<file path="src/rtl/tt_bank_loader.sv">
`default_nettype none
// ============================================================================
// Module   : tt_bank_loader
// Summary  : Host-side writer for a TinyTapeout dual-bank (2 x 5-bit) register
//            design. Drives strobe/clr/sel/data on the target io_in pins
//            (bank A first, then bank B, or a single clear pulse). It then
//            samples the target result and readback pins through
//            2-flop synchronizers.
// Revision : 1.0 - initial release
// ============================================================================
module tt_bank_loader #(
  parameter int SETUP_CYC  = 2,
  parameter int PULSE_CYC  = 2,
  parameter int HOLD_CYC   = 1,
  parameter int SETTLE_CYC = 4
) (
  input  logic       clk,
  input  logic       rst_n,
  input  logic       start_i,
  input  logic       clear_i,
  input  logic [9:0] word_i,
  output logic       busy_o,
  output logic       done_o,
  output logic       result_o,
  output logic       rb_err_o,
  output logic [7:0] tgt_in_o,
  input  logic [7:0] tgt_out_i
);

  // One shared phase counter, sized for the longest phase (loaded with N-1).
  localparam int MAX_SP  = (SETUP_CYC > PULSE_CYC) ? SETUP_CYC : PULSE_CYC;
  localparam int MAX_HS  = (HOLD_CYC > SETTLE_CYC) ? HOLD_CYC : SETTLE_CYC;
  localparam int MAX_CYC = (MAX_SP > MAX_HS) ? MAX_SP : MAX_HS;
  localparam int CNT_W   = ($clog2(MAX_CYC) > 0) ? $clog2(MAX_CYC) : 1;

  localparam logic [CNT_W-1:0] SETUP_LD  = CNT_W'(SETUP_CYC - 1);
  localparam logic [CNT_W-1:0] PULSE_LD  = CNT_W'(PULSE_CYC - 1);
  localparam logic [CNT_W-1:0] HOLD_LD   = CNT_W'(HOLD_CYC - 1);
  localparam logic [CNT_W-1:0] SETTLE_LD = CNT_W'(SETTLE_CYC - 1);

  typedef enum logic [3:0] {
    IDLE    = 4'd0,
    SETUP_A = 4'd1,
    PULSE_A = 4'd2,
    HOLD_A  = 4'd3,
    SETUP_B = 4'd4,
    PULSE_B = 4'd5,
    HOLD_B  = 4'd6,
    SETTLE  = 4'd7,
    DONE    = 4'd8
  } state_t;

  state_t           state, state_d;
  logic [CNT_W-1:0] cnt, cnt_d;
  logic [9:0]       word_q, word_d;
  logic             op_clr, op_clr_d;
  logic             last;
  logic             sample;
  logic [7:0]       pins_d;
  logic             busy_d;
  logic             done_d;
  logic [2:0]       sync1, sync2;

  // Only io_out[0], [3] and [7] carry information for this loader.
  logic unused_pins;
  assign unused_pins = ^{tgt_out_i[6:4], tgt_out_i[2:1]};

  assign last = (cnt == '0);

  // State, counter, latched request and registered pin/status outputs.
  // Pins are registered from the next-state decode so they never glitch and
  // have no combinational path from any input.
  always_ff @(posedge clk or negedge rst_n) begin
    if (!rst_n) begin
      state    <= IDLE;
      cnt      <= '0;
      word_q   <= '0;
      op_clr   <= 1'b0;
      tgt_in_o <= 8'h00;
      busy_o   <= 1'b0;
      done_o   <= 1'b0;
    end else begin
      state    <= state_d;
      cnt      <= cnt_d;
      word_q   <= word_d;
      op_clr   <= op_clr_d;
      tgt_in_o <= pins_d;
      busy_o   <= busy_d;
      done_o   <= done_d;
    end
  end

  // Next-state, counter and pin decode for the load/clear sequencer.
  always_comb begin
    state_d  = state;
    cnt_d    = last ? '0 : cnt - 1'b1;
    word_d   = word_q;
    op_clr_d = op_clr;
    sample   = 1'b0;

    case (state)
      IDLE: begin
        // Clear has priority; a clear loads zero data so data pins stay 0.
        if (clear_i) begin
          state_d  = SETUP_A;
          cnt_d    = SETUP_LD;
          word_d   = 10'd0;
          op_clr_d = 1'b1;
        end else if (start_i) begin
          state_d  = SETUP_A;
          cnt_d    = SETUP_LD;
          word_d   = word_i;
          op_clr_d = 1'b0;
        end
      end
      SETUP_A: if (last) begin state_d = PULSE_A; cnt_d = PULSE_LD; end
      PULSE_A: if (last) begin state_d = HOLD_A;  cnt_d = HOLD_LD;  end
      HOLD_A: begin
        if (last) begin
          if (op_clr) begin
            state_d = SETTLE;
            cnt_d   = SETTLE_LD;
          end else begin
            state_d = SETUP_B;
            cnt_d   = SETUP_LD;
          end
        end
      end
      SETUP_B: if (last) begin state_d = PULSE_B; cnt_d = PULSE_LD;  end
      PULSE_B: if (last) begin state_d = HOLD_B;  cnt_d = HOLD_LD;   end
      HOLD_B:  if (last) begin state_d = SETTLE;  cnt_d = SETTLE_LD; end
      SETTLE: begin
        if (last) begin
          state_d = DONE;
          sample  = 1'b1;
        end
      end
      DONE:    state_d = IDLE;
      default: state_d = IDLE;
    endcase

    // Pin map: [7:3]=data, [2]=sel, [1]=clr, [0]=strobe.
    pins_d = 8'h00;
    case (state_d)
      SETUP_A, HOLD_A: pins_d = {word_d[4:0], 1'b0, op_clr_d, 1'b0};
      PULSE_A:         pins_d = {word_d[4:0], 1'b0, op_clr_d, 1'b1};
      SETUP_B, HOLD_B: pins_d = {word_d[9:5], 1'b1, 1'b0, 1'b0};
      PULSE_B:         pins_d = {word_d[9:5], 1'b1, 1'b0, 1'b1};
      default:         pins_d = 8'h00;
    endcase

    busy_d = (state_d != IDLE) && (state_d != DONE);
    done_d = (state_d == DONE);
  end

  // Two-flop synchronizer for result, readback and link-check pins.
  always_ff @(posedge clk or negedge rst_n) begin
    if (!rst_n) begin
      sync1 <= 3'b000;
      sync2 <= 3'b000;
    end else begin
      sync1 <= {tgt_out_i[7], tgt_out_i[3], tgt_out_i[0]};
      sync2 <= sync1;
    end
  end

  // Capture result and readback status at the end of SETTLE; held until the
  // next completion. io_out[7] mirrors ~strobe, so it must read 1 here.
  always_ff @(posedge clk or negedge rst_n) begin
    if (!rst_n) begin
      result_o <= 1'b0;
      rb_err_o <= 1'b0;
    end else if (sample) begin
      result_o <= sync2[0];
      rb_err_o <= (sync2[1] != word_q[9]) | (sync2[2] != 1'b1);
    end
  end

endmodule
`default_nettype wire

</file>
<file path="config.mk">
export PLATFORM = ihp-sg13g2
export DESIGN_NAME = tt_bank_loader
export DESIGN_NICKNAME = d
export VERILOG_FILES = /design/src/rtl/tt_bank_loader.sv
export SDC_FILE = /design/constraint.sdc
export NUM_CORES = 1
export LEC_CHECK = 0
export BUFFER_PORTS_ARGS = -buffer_cell sg13g2_buf_4
export CAP_MARGIN = 10
export CORE_MARGIN = 25
export CORE_UTILIZATION = 54
export CTS_CLUSTER_DIAMETER = 150
export DETAILED_ROUTE_END_ITERATION = 8
export GPL_ROUTABILITY_DRIVEN = 0
export GPL_TIMING_DRIVEN = 0
export HOLD_SLACK_MARGIN = 0.02
export PLACE_DENSITY_LB_ADDON = 0.12
export SYNTH_ARGS = -nofsm -noshare
export SYNTH_HDL_FRONTEND = slang
export SYNTH_SLANG_ARGS = --single-unit
</file>
<file path="constraint.sdc">
create_clock -name clk -period 1.1 [get_ports clk]
set_input_delay 0.11 -clock clk [delete_from_list [all_inputs] [get_ports clk]]
set_output_delay 0.11 -clock clk [all_outputs]
set_load 0.02 [all_outputs]
</file>
==> results.json, run 1 <==
{
  "status": "completed",
  "wirelength_um": 5660,
  "p_sw_w": 0.00146,
  "netlist-cell-type-count": 27,
  "clkLatencyLatePin_ns": 0.22,
  "fin_ws_ns": 0.00746,
  "tightest_slew_ns": 0.241,
  "numClockSinks": 34,
  "drc": 0,
  "start_util_pct": 57.7,
  "grt_pass1_vias": 1230,
  "cellPowerDensity_nw_per_um2": 1360,
  "syn_nets": 172,
  "grt_pass1_wl_um": 8370,
  "coreArea_sq_um": 4830,
  "holdPathEnd": "word_q[5]",
  "grt_use_metal3_pct": 7.59,
  "r2r_slack_ns": 0.007,
  "nets": 240,
  "skew_ns": 0.00559,
  "synth_area_sq_um": 2790,
  "synth_warnings": 1,
  "htreeDepth": 3,
  "cp.arrival_ns": 1.19,
  "rsz0062_at_grt": "true",
  "hold_depth": 4,
  "synth_ff_type": "dfrbpq_1",
  "tap_cells": 0,
  "die-height_um": 122,
  "ant_nets": 0,
  "die_w_um": 122,
  "drv_fanout": 0,
  "avgRoutedWirePerCell_um": 25.5,
  "synthCells": 150,
  "use_metal4_pct": 0,
  "drive_gt1_share_pct": 31.1,
  "finalCritPeriodShare_pct": 99.3,
  "hold_path.class": "primary input to register",
  "gr-total-overflow": 0,
  "antenna_cells": 0,
  "slew_violations": 0,
  "cts.clk_slew.worst_paths_ns": 0.04,
  "cts_tree": "built",
  "hold_violations": 0,
  "ioPinCount": 34,
  "grt_max_degree": 9,
  "r2r_end": "tgt_in_o[6]",
  "crit_path_start_kind": "register",
  "cp_max_fo": 8,
  "track_usage_pct": 5.35,
  "drt_iter0_markers": 148,
  "fin_crit_ns": 1.09,
  "p_comb_share_pct": 38.1,
  "critical_path_class": "register to register",
  "die-area_sq_um": 14800,
  "required_ns": 1.20,
  "rows": 18,
  "p_total_w": 0.00510,
  "slew_headroom_pct": 90.4,
  "min_from": "clear_i",
  "pwr-share-clk_pct": 12.1,
  "max_clock_freq_mhz": 915,
  "worst_r2r_path_depth": 8,
  "max-cap-violations": 0,
  "root_buffer": "buf_4",
  "busiest_layer": "Metal2",
  "p_int_w": 0.00364,
  "seqPwrFrac_pct": 49.8,
  "area_growth_pct": 35.0,
  "antenna_found_initial": 0,
  "clockBufferDepth": 2,
  "grtUsagemetal2_pct": 14.6,
  "setup_viol": 0,
  "rr_startpoint": "state[1]",
  "max-vdd-ir-drop_mv": 10.4,
  "power_leakage_nw": 98.6,
  "fillers": 199,
  "switching_share_pct": 28.6,
  "place_hpwl_um": 3940,
  "vias_per_cell": 5.93,
  "endpoint_kind": "register",
  "numCtsBuffers": 9,
  "io_buffer_count": 27,
  "yosys_register_bits": 34,
  "avgSynthCellArea_sq_um": 18.6,
  "first_pass_iters": 4,
  "ys_seq_area_share_pct": 59.8,
  "place_ws_ns": -0.234,
  "vias": 1317
}
critical path: stages (launching register included):
cell and delay [ns]:
dfrbpq_2 0.22, buf_1 0.08, or4_1 0.23, buf_8 0.10, buf_16 0.08, nand2_1 0.04, nand3_1 0.11, o21ai_1 0.06
o21ai_1 0.06
area by class of cell:
class                      count  area (sq um)  share of cell area (%)
clock buffer                   9           131                    3.47
clock inverter                 6          32.7                   0.868
inverter                      11          68.9                    1.83
sequential                    34          1670                    44.5
multi-input combinational    100          1010                    26.8
buffer                         5           118                    3.13
timing repair buffer          57           733                    19.5
kinds of logic (layout without fill, tap and decap cells):
logic type | after synthesis | in the layout | synth area share [%]
flops | 34 | 34 | 59.8
xor+xnor | 3 | 3 | 1.56
simple gates | 63 | 63 | 20.3
compound gates | 31 | 31 | 10.5
buf+inv | 16 | 88 | 5.86
mux | 3 | 3 | 1.95
stage by stage:
step | hold WS (ns) | util, % | cell area (sq um) | std cells | TNS (ns)
floorplan | 0.142 | - | 2790 | 150 | 0
global placement | 0.184 | 65.8 | 3180 | 177 | -0.0493
detailed placement | 0.184 | 67.6 | 3270 | 189 | -1.63
CTS | 0.101 | 73.8 | 3570 | 215 | 0
global route | 0.0914 | 77.9 | 3760 | 222 | -0.321
finish | 0.105 | 77.9 | 3760 | 222 | 0
cell usage in the layout (no fill, tap or decap), types with 3 or more instances in the layout:
cell type / Yosys / routed
a21oi_1: 13 / 9
a21oi_2: 1 / 5
buf_1: 0 / 21
buf_4: 0 / 37
buf_8: 4 / 8
dfrbpq_1: 34 / 30
dfrbpq_2: 0 / 4
dlygate4sd3_1: 0 / 3
inv_1: 11 / 14
nand2_1: 16 / 12
nand2_2: 0 / 4
nand2b_1: 8 / 8
nand3_1: 18 / 18
nor2_1: 7 / 6
nor2b_1: 3 / 3
o21ai_1: 14 / 14
worst max-delay path by stage:
stage / startpoint / endpoint / slack, ns / depth (start not counted)
after CTS: done_o / tgt_in_o[3] / 0.004 / 8
after global routing: state[1] / tgt_in_o[4] / -0.07 / 8
after floorplan: done_o / tgt_in_o[5] / 0.06 / 6
after global placement: done_o / tgt_in_o[5] / -0.02 / 6
final: state[1] / tgt_in_o[6] / 0.007 / 8
after detailed placement: state[1] / tgt_in_o[6] / -0.23 / 7
layer usage:
metal / up-vias / routed length [um]
Metal5: - / 0
Metal4: 0 / 187
Metal3: 39 / 2200
Metal2: 602 / 3270
Metal1: 676 / -
cell usage after synthesis, types with 2 or more instances:
master,count,area [sq um]
dfrbpq_1,34,1670
nand3_1,18,163
nand2_1,16,116
o21ai_1,14,127
a21oi_1,13,118
inv_1,11,59.9
nand2b_1,8,72.6
nor2_1,7,50.8
buf_8,4,94.3
mux2_1,3,54.4
nor2b_1,3,27.2
a22oi_1,2,21.7
or3_1,2,25.4
xnor2_1,2,29.0
power by group through the flow:
stage               Sequential, W  Combinational [W]  Clock [W]
floorplan                 0.00258           0.000932          0
global placement          0.00252            0.00144          0
detailed placement        0.00252            0.00152          0
CTS                       0.00251            0.00165   0.000622
global route              0.00257            0.00214   0.000683
finish                    0.00254            0.00194   0.000620
flip-flops by register name (all words and copies together) (netlist names):
register / cells
rb_err_o: 1
busy_o: 1
done_o: 1
op_clr: 1
result_o: 1
state: 3
sync1: 3
tgt_in_o: 8
sync2: 3
word_q: 10
cnt: 2
timing repair:
action / 4_1_cts / 5_1_grt
resized for setup: 10 / 24
hold endpoints to repair: 3 / 0
endpoints found under the setup margin: 19 / 14
hold buffers: 3 / 0
pin swaps: 4 / 15
setup buffers: 8 / 8
(Power assumes the default switching activity.)
==> inputs of run 2 (changes only) <==
CTS_BUF_LIST = sg13g2_buf_16   (was default)
==> results.json, run 2 (same netlist as run 1, synthesis figures left out) <==
{
  "status": "completed",
  "cp_max_fo": 8,
  "max-cap-violations": 0,
  "die-height_um": 122,
  "seqPwrFrac_pct": 41.6,
  "coreArea_sq_um": 4830,
  "track_usage_pct": 5.43,
  "cts_tree": "built",
  "cpPeakStageDelay_ns": 0.20,
  "slew_headroom_pct": 90.1,
  "required_ns": 1.12,
  "drive_gt1_share_pct": 29.2,
  "max_clock_freq_mhz": 930,
  "tap_cells": 0,
  "grt_max_degree": 9,
  "die_w_um": 122,
  "endpoint_kind": "register",
  "ioPinCount": 34,
  "final_util_pct": 81.9,
  "io_buffer_count": 27,
  "largest_register_ffs": 10,
  "htreeDepth": 3,
  "skew_ns": 0.00266,
  "biggestRegsByFlops": "word_q x10, tgt_in_o x8",
  "slew_violations": 0,
  "antenna_cells": 0,
  "clkLatencyLatePin_ns": 0.16,
  "max-vdd-ir-drop_mv": 6.65,
  "drv_fanout": 0,
  "top_register": "word_q",
  "antenna_found_initial": 0,
  "crit_buf_inv": 2,
  "power_leakage_nw": 99.8,
  "rows": 18,
  "final_cell_mix": "dfrbpq_1 (30), buf_4 (28), buf_1 (19)",
  "fin_crit_ns": 1.08,
  "layout_commonest_cell": "dfrbpq_1",
  "hold_path.class": "primary input to register",
  "cp.arrival_ns": 1.10,
  "nets": 234,
  "cp_cell_sequence": "nor4_2 -> buf_8 -> buf_16 -> nand3_1 -> a21oi_2 -> a21oi_2 -> o21ai_1",
  "ant_nets": 0,
  "cpMostUsedCell": "a21oi_2",
  "numClockSinks": 34,
  "multi_input_area_sq_um": 994,
  "cp_slowest_cell": "dfrbpq_2",
  "setup_viol": 0,
  "drt_iter0_markers": 194,
  "hold_violations": 0,
  "grt_pass1_wl_um": 8520,
  "register_area_sq_um": 1670,
  "crit_family": "simple AND/OR/NAND/NOR gates",
  "area_growth_pct": 42.0,
  "rsz0062_at_grt": "true",
  "vias_per_cell": 6.19,
  "vias": 1336,
  "p_int_w": 0.00451,
  "cellPowerDensity_nw_per_um2": 1540,
  "grt_pass1_vias": 1228,
  "pwr-share-clk_pct": 27.0,
  "stdcell_count": 216,
  "p_sw_w": 0.00160,
  "critical_path_class": "register to register",
  "first_pass_iters": 5,
  "cts.clk_slew.worst_paths_ns": 0.02,
  "die-area_sq_um": 14800,
  "drc": 0,
  "routedLengthmetal2_um": 3210,
  "wl_metal4_um": 285,
  "numCtsBuffers": 9,
  "crit_path_start_kind": "register",
  "p_comb_share_pct": 31.5,
  "avgRoutedWirePerCell_um": 26.6,
  "place_inst": 189,
  "place_hpwl_um": 3940,
  "gr-total-overflow": 0,
  "fillers": 158,
  "root_buffer": "buf_16",
  "tightest_slew_ns": 0.247,
  "clockBufferDepth": 2,
  "start_util_pct": 57.7,
  "metal3_length_um": 2250,
  "switching_share_pct": 26.2,
  "wirelength_um": 5750,
  "finalCritPeriodShare_pct": 97.7
}
run 2: changes by cell type in the layout (fill, tap and decap cells not counted), sizes merged:
cell / change
dlygate4sd3: -3
buf: -3
run 2: layout make-up:
cell class / instances / share of cell area [%]
Sequential cell: 34 / 42.3
Multi-Input combinational cell: 100 / 25.1
Timing Repair Buffer: 51 / 16.9
Clock buffer: 9 / 10.3
Buffer: 5 / 2.98
Inverter: 11 / 1.60
Clock inverter: 6 / 0.825
run 2: per-layer routing:
layer	vias up	track usage, %	share of wire (%)
Metal1	665	-	-
Metal2	598	14.9	56
Metal3	69	7.54	39
Metal4	4	0.162	5.0
Metal5	-	0	0.16
run 2: power groups by stage:
stage                     clock [W]  combinational (W)  sequential [W]
after floorplan                   0           0.000932         0.00258
after global placement            0            0.00144         0.00252
after detailed placement          0            0.00152         0.00252
after CTS                   0.00166            0.00161         0.00253
after global routing        0.00172            0.00211         0.00257
final                       0.00165            0.00192         0.00254
run 2: per-stage QoR:
stage	area, sq um	total power [W]	setup slack [ns]	TNS [ns]	hold slack [ns]
final	3960	0.00611	0.0250	0	0.0413
after global routing	3960	0.00640	-0.0633	-0.170	0.0257
after CTS	3770	0.00579	0.00175	0	0.0293
after detailed placement	3270	0.00405	-0.234	-1.63	0.184
after global placement	3180	0.00396	-0.0182	-0.0493	0.184
after floorplan	2790	0.00351	0.0557	0	0.142
run 2: worst paths after layout:
path,cells past startpoint,endpoint,startpoint,slack (ns)
setup / recovery,7,tgt_in_o[6],state[1],0.02
hold / removal,1,sync1[0],tgt_out_i[0],0.04
setup reg to reg,7,tgt_in_o[6],state[1],0.02
hold reg to reg,0,sync2[1],sync1[1],0.19
max in group asynchronous,4,state[1],rst_n,0.35
min in group asynchronous,2,word_q[8],rst_n,0.25
run 2: timing repair:
item	in CTS	in global routing
gates resized for setup	11	17
setup buffers	3	9
gates cloned	0	0
hold buffers	0	0
pin swaps	4	14
endpoints found under the setup margin	17	11
==> inputs of run 3 (changes only) <==
CORE_UTILIZATION = 50   (was 54)
==> results.json, run 3 (same netlist as run 1, synthesis figures left out) <==
{
  "drv_fanout": 0,
  "die-area_sq_um": 15500,
  "slew_headroom_pct": 90.4,
  "place_inst": 188,
  "track_usage_pct": 4.92,
  "r2r_end": "tgt_in_o[4]",
  "p_comb_share_pct": 30.4,
  "hold_path.class": "primary input to register",
  "cp.arrival_ns": 1.07,
  "critical_path_class": "register to register",
  "rr_startpoint": "state[0]",
  "grt_pass1_wl_um": 8340,
  "antenna_found_initial": 0,
  "io_buffer_count": 27,
  "biggestRegsByFlops": "word_q x10, tgt_in_o x8",
  "power_leakage_nw": 127,
  "tightest_slew_ns": 0.240,
  "cts_tree": "built",
  "drt_iter0_markers": 80,
  "p_int_w": 0.00446,
  "max-cap-violations": 0,
  "tap_cells": 0,
  "ioPinCount": 34,
  "layout_commonest_cell": "dfrbpq_1",
  "clockBufferDepth": 2,
  "hold_violations": 0,
  "stdcell_count": 215,
  "place_ws_ns": -0.149,
  "coreArea_sq_um": 5310,
  "cellPowerDensity_nw_per_um2": 1530,
  "required_ns": 1.12,
  "avgRoutedWirePerCell_um": 24.9,
  "die_w_um": 125,
  "root_buffer": "buf_16",
  "pwr-share-clk_pct": 27.2,
  "area_growth_pct": 40.2,
  "skew_ns": 0.00275,
  "place_hpwl_um": 3990,
  "max-vdd-ir-drop_mv": 17.9,
  "r2r_slack_ns": 0.05,
  "p_sw_w": 0.00154,
  "seqPwrFrac_pct": 42.4,
  "gr-total-overflow": 0,
  "start_util_pct": 52.5,
  "setup_viol": 0,
  "rsz0062_at_grt": "true",
  "endpoint_kind": "register",
  "wirelength_um": 5360,
  "crit_path_start_kind": "register",
  "clkLatencyLatePin_ns": 0.16,
  "min_from": "tgt_out_i[3]",
  "cp_max_fo": 5,
  "ant_nets": 0,
  "holdPathEnd": "sync1[1]",
  "finalCritPeriodShare_pct": 95.6,
  "vias_per_cell": 5.97,
  "switching_share_pct": 25.6,
  "antenna_cells": 0,
  "top_register": "word_q",
  "cts.clk_slew.worst_paths_ns": 0.02,
  "drive_gt1_share_pct": 29.3,
  "fin_ws_ns": 0.0480,
  "grt_max_degree": 9,
  "ctsHoldBuffers": 0,
  "numClockSinks": 34,
  "htreeDepth": 3,
  "die-height_um": 125,
  "first_pass_iters": 4,
  "numCtsBuffers": 9,
  "final_cell_mix": "dfrbpq_1 (28), buf_4 (27), nand3_1 (18), buf_1 (18), nand2_1 (16)",
  "nets": 233,
  "vias": 1283,
  "grt_pass1_vias": 1303,
  "worst_r2r_path_depth": 6,
  "hold_depth": 1,
  "largest_register_ffs": 10,
  "rows": 19,
  "slew_violations": 0,
  "drc": 0,
  "status": "completed",
  "fin_crit_ns": 1.05,
  "max_clock_freq_mhz": 951
}
[run 3: changes by cell type in the layout (fill, tap and decap cells not counted), moves of 2 or more]
cell and delta:
a21oi_1 +2, a21oi_2 -2, buf_16 -2, buf_8 +3, dfrbpq_1 -2, dfrbpq_2 +2
[run 3: timing repair]
item	in CTS	in global routing
endpoints found under the hold margin	0	0
pin swaps	3	18
resized for setup	10	17
endpoints found under the setup margin	19	10
setup buffers	3	9
[run 3: cell type report]
| class | instances | area, sq um |
|---|---|---|
| inverter | 11 | 63.5 |
| timing repair buffer | 50 | 626 |
| multi-input combinational | 100 | 982 |
| fill | 221 | 1400 |
| buffer | 5 | 118 |
| sequential | 34 | 1680 |
| clock buffer | 9 | 408 |
| clock inverter | 6 | 32.7 |
[run 3: how the worst max path moves through the flow]
stage,from,end,slack (ns),cells after the start
finish,state[0],tgt_in_o[4],0.05,6
global route,cnt[1],tgt_in_o[3],-0.03,5
CTS,done_o,tgt_in_o[5],0.007,8
detailed placement,state[1],tgt_in_o[5],-0.15,7
global placement,done_o,tgt_in_o[5],-0.02,6
floorplan,done_o,tgt_in_o[5],0.06,6
[run 3: per-layer routing]
layer   GRT usage (%)  vias to the layer above  wire length, um
Metal3           7.66                       33             2390
Metal2           12.6                      586             2800
Metal5              0                        -                0
Metal1              -                      664                -
Metal4              0                        0              169
[run 3: metrics by stage]
step	power [W]	TNS, ns	util, %	hold slack [ns]	cell area (sq um)
6_report	0.00599	0	73.6	0.0419	3910
5_1_grt	0.00629	-0.179	73.6	0.0339	3910
4_1_cts	0.00579	0	70.6	0.0365	3750
3_5_place_dp	0.00407	-1.01	61.4	0.188	3260
3_3_place_gp	0.00396	-0.0348	59.9	0.186	3180
2_1_floorplan	0.00351	0	-	0.142	2790
[run 3: critical path, stage by stage, from the launching register on]
cell and delay, ns:
dfrbpq_2 0.20, nor4_2 0.21, buf_2 0.14, nand3_1 0.09, a21oi_1 0.09, a21oi_1 0.06, o21ai_1 0.11
[run 3: power groups by stage]
stage	logic, W	registers, W	clock network (W)
after global routing	0.00201	0.00258	0.00170
after detailed placement	0.00154	0.00252	0
final	0.00182	0.00254	0.00163
after floorplan	0.000932	0.00258	0
after global placement	0.00145	0.00251	0
after CTS	0.00162	0.00253	0.00165
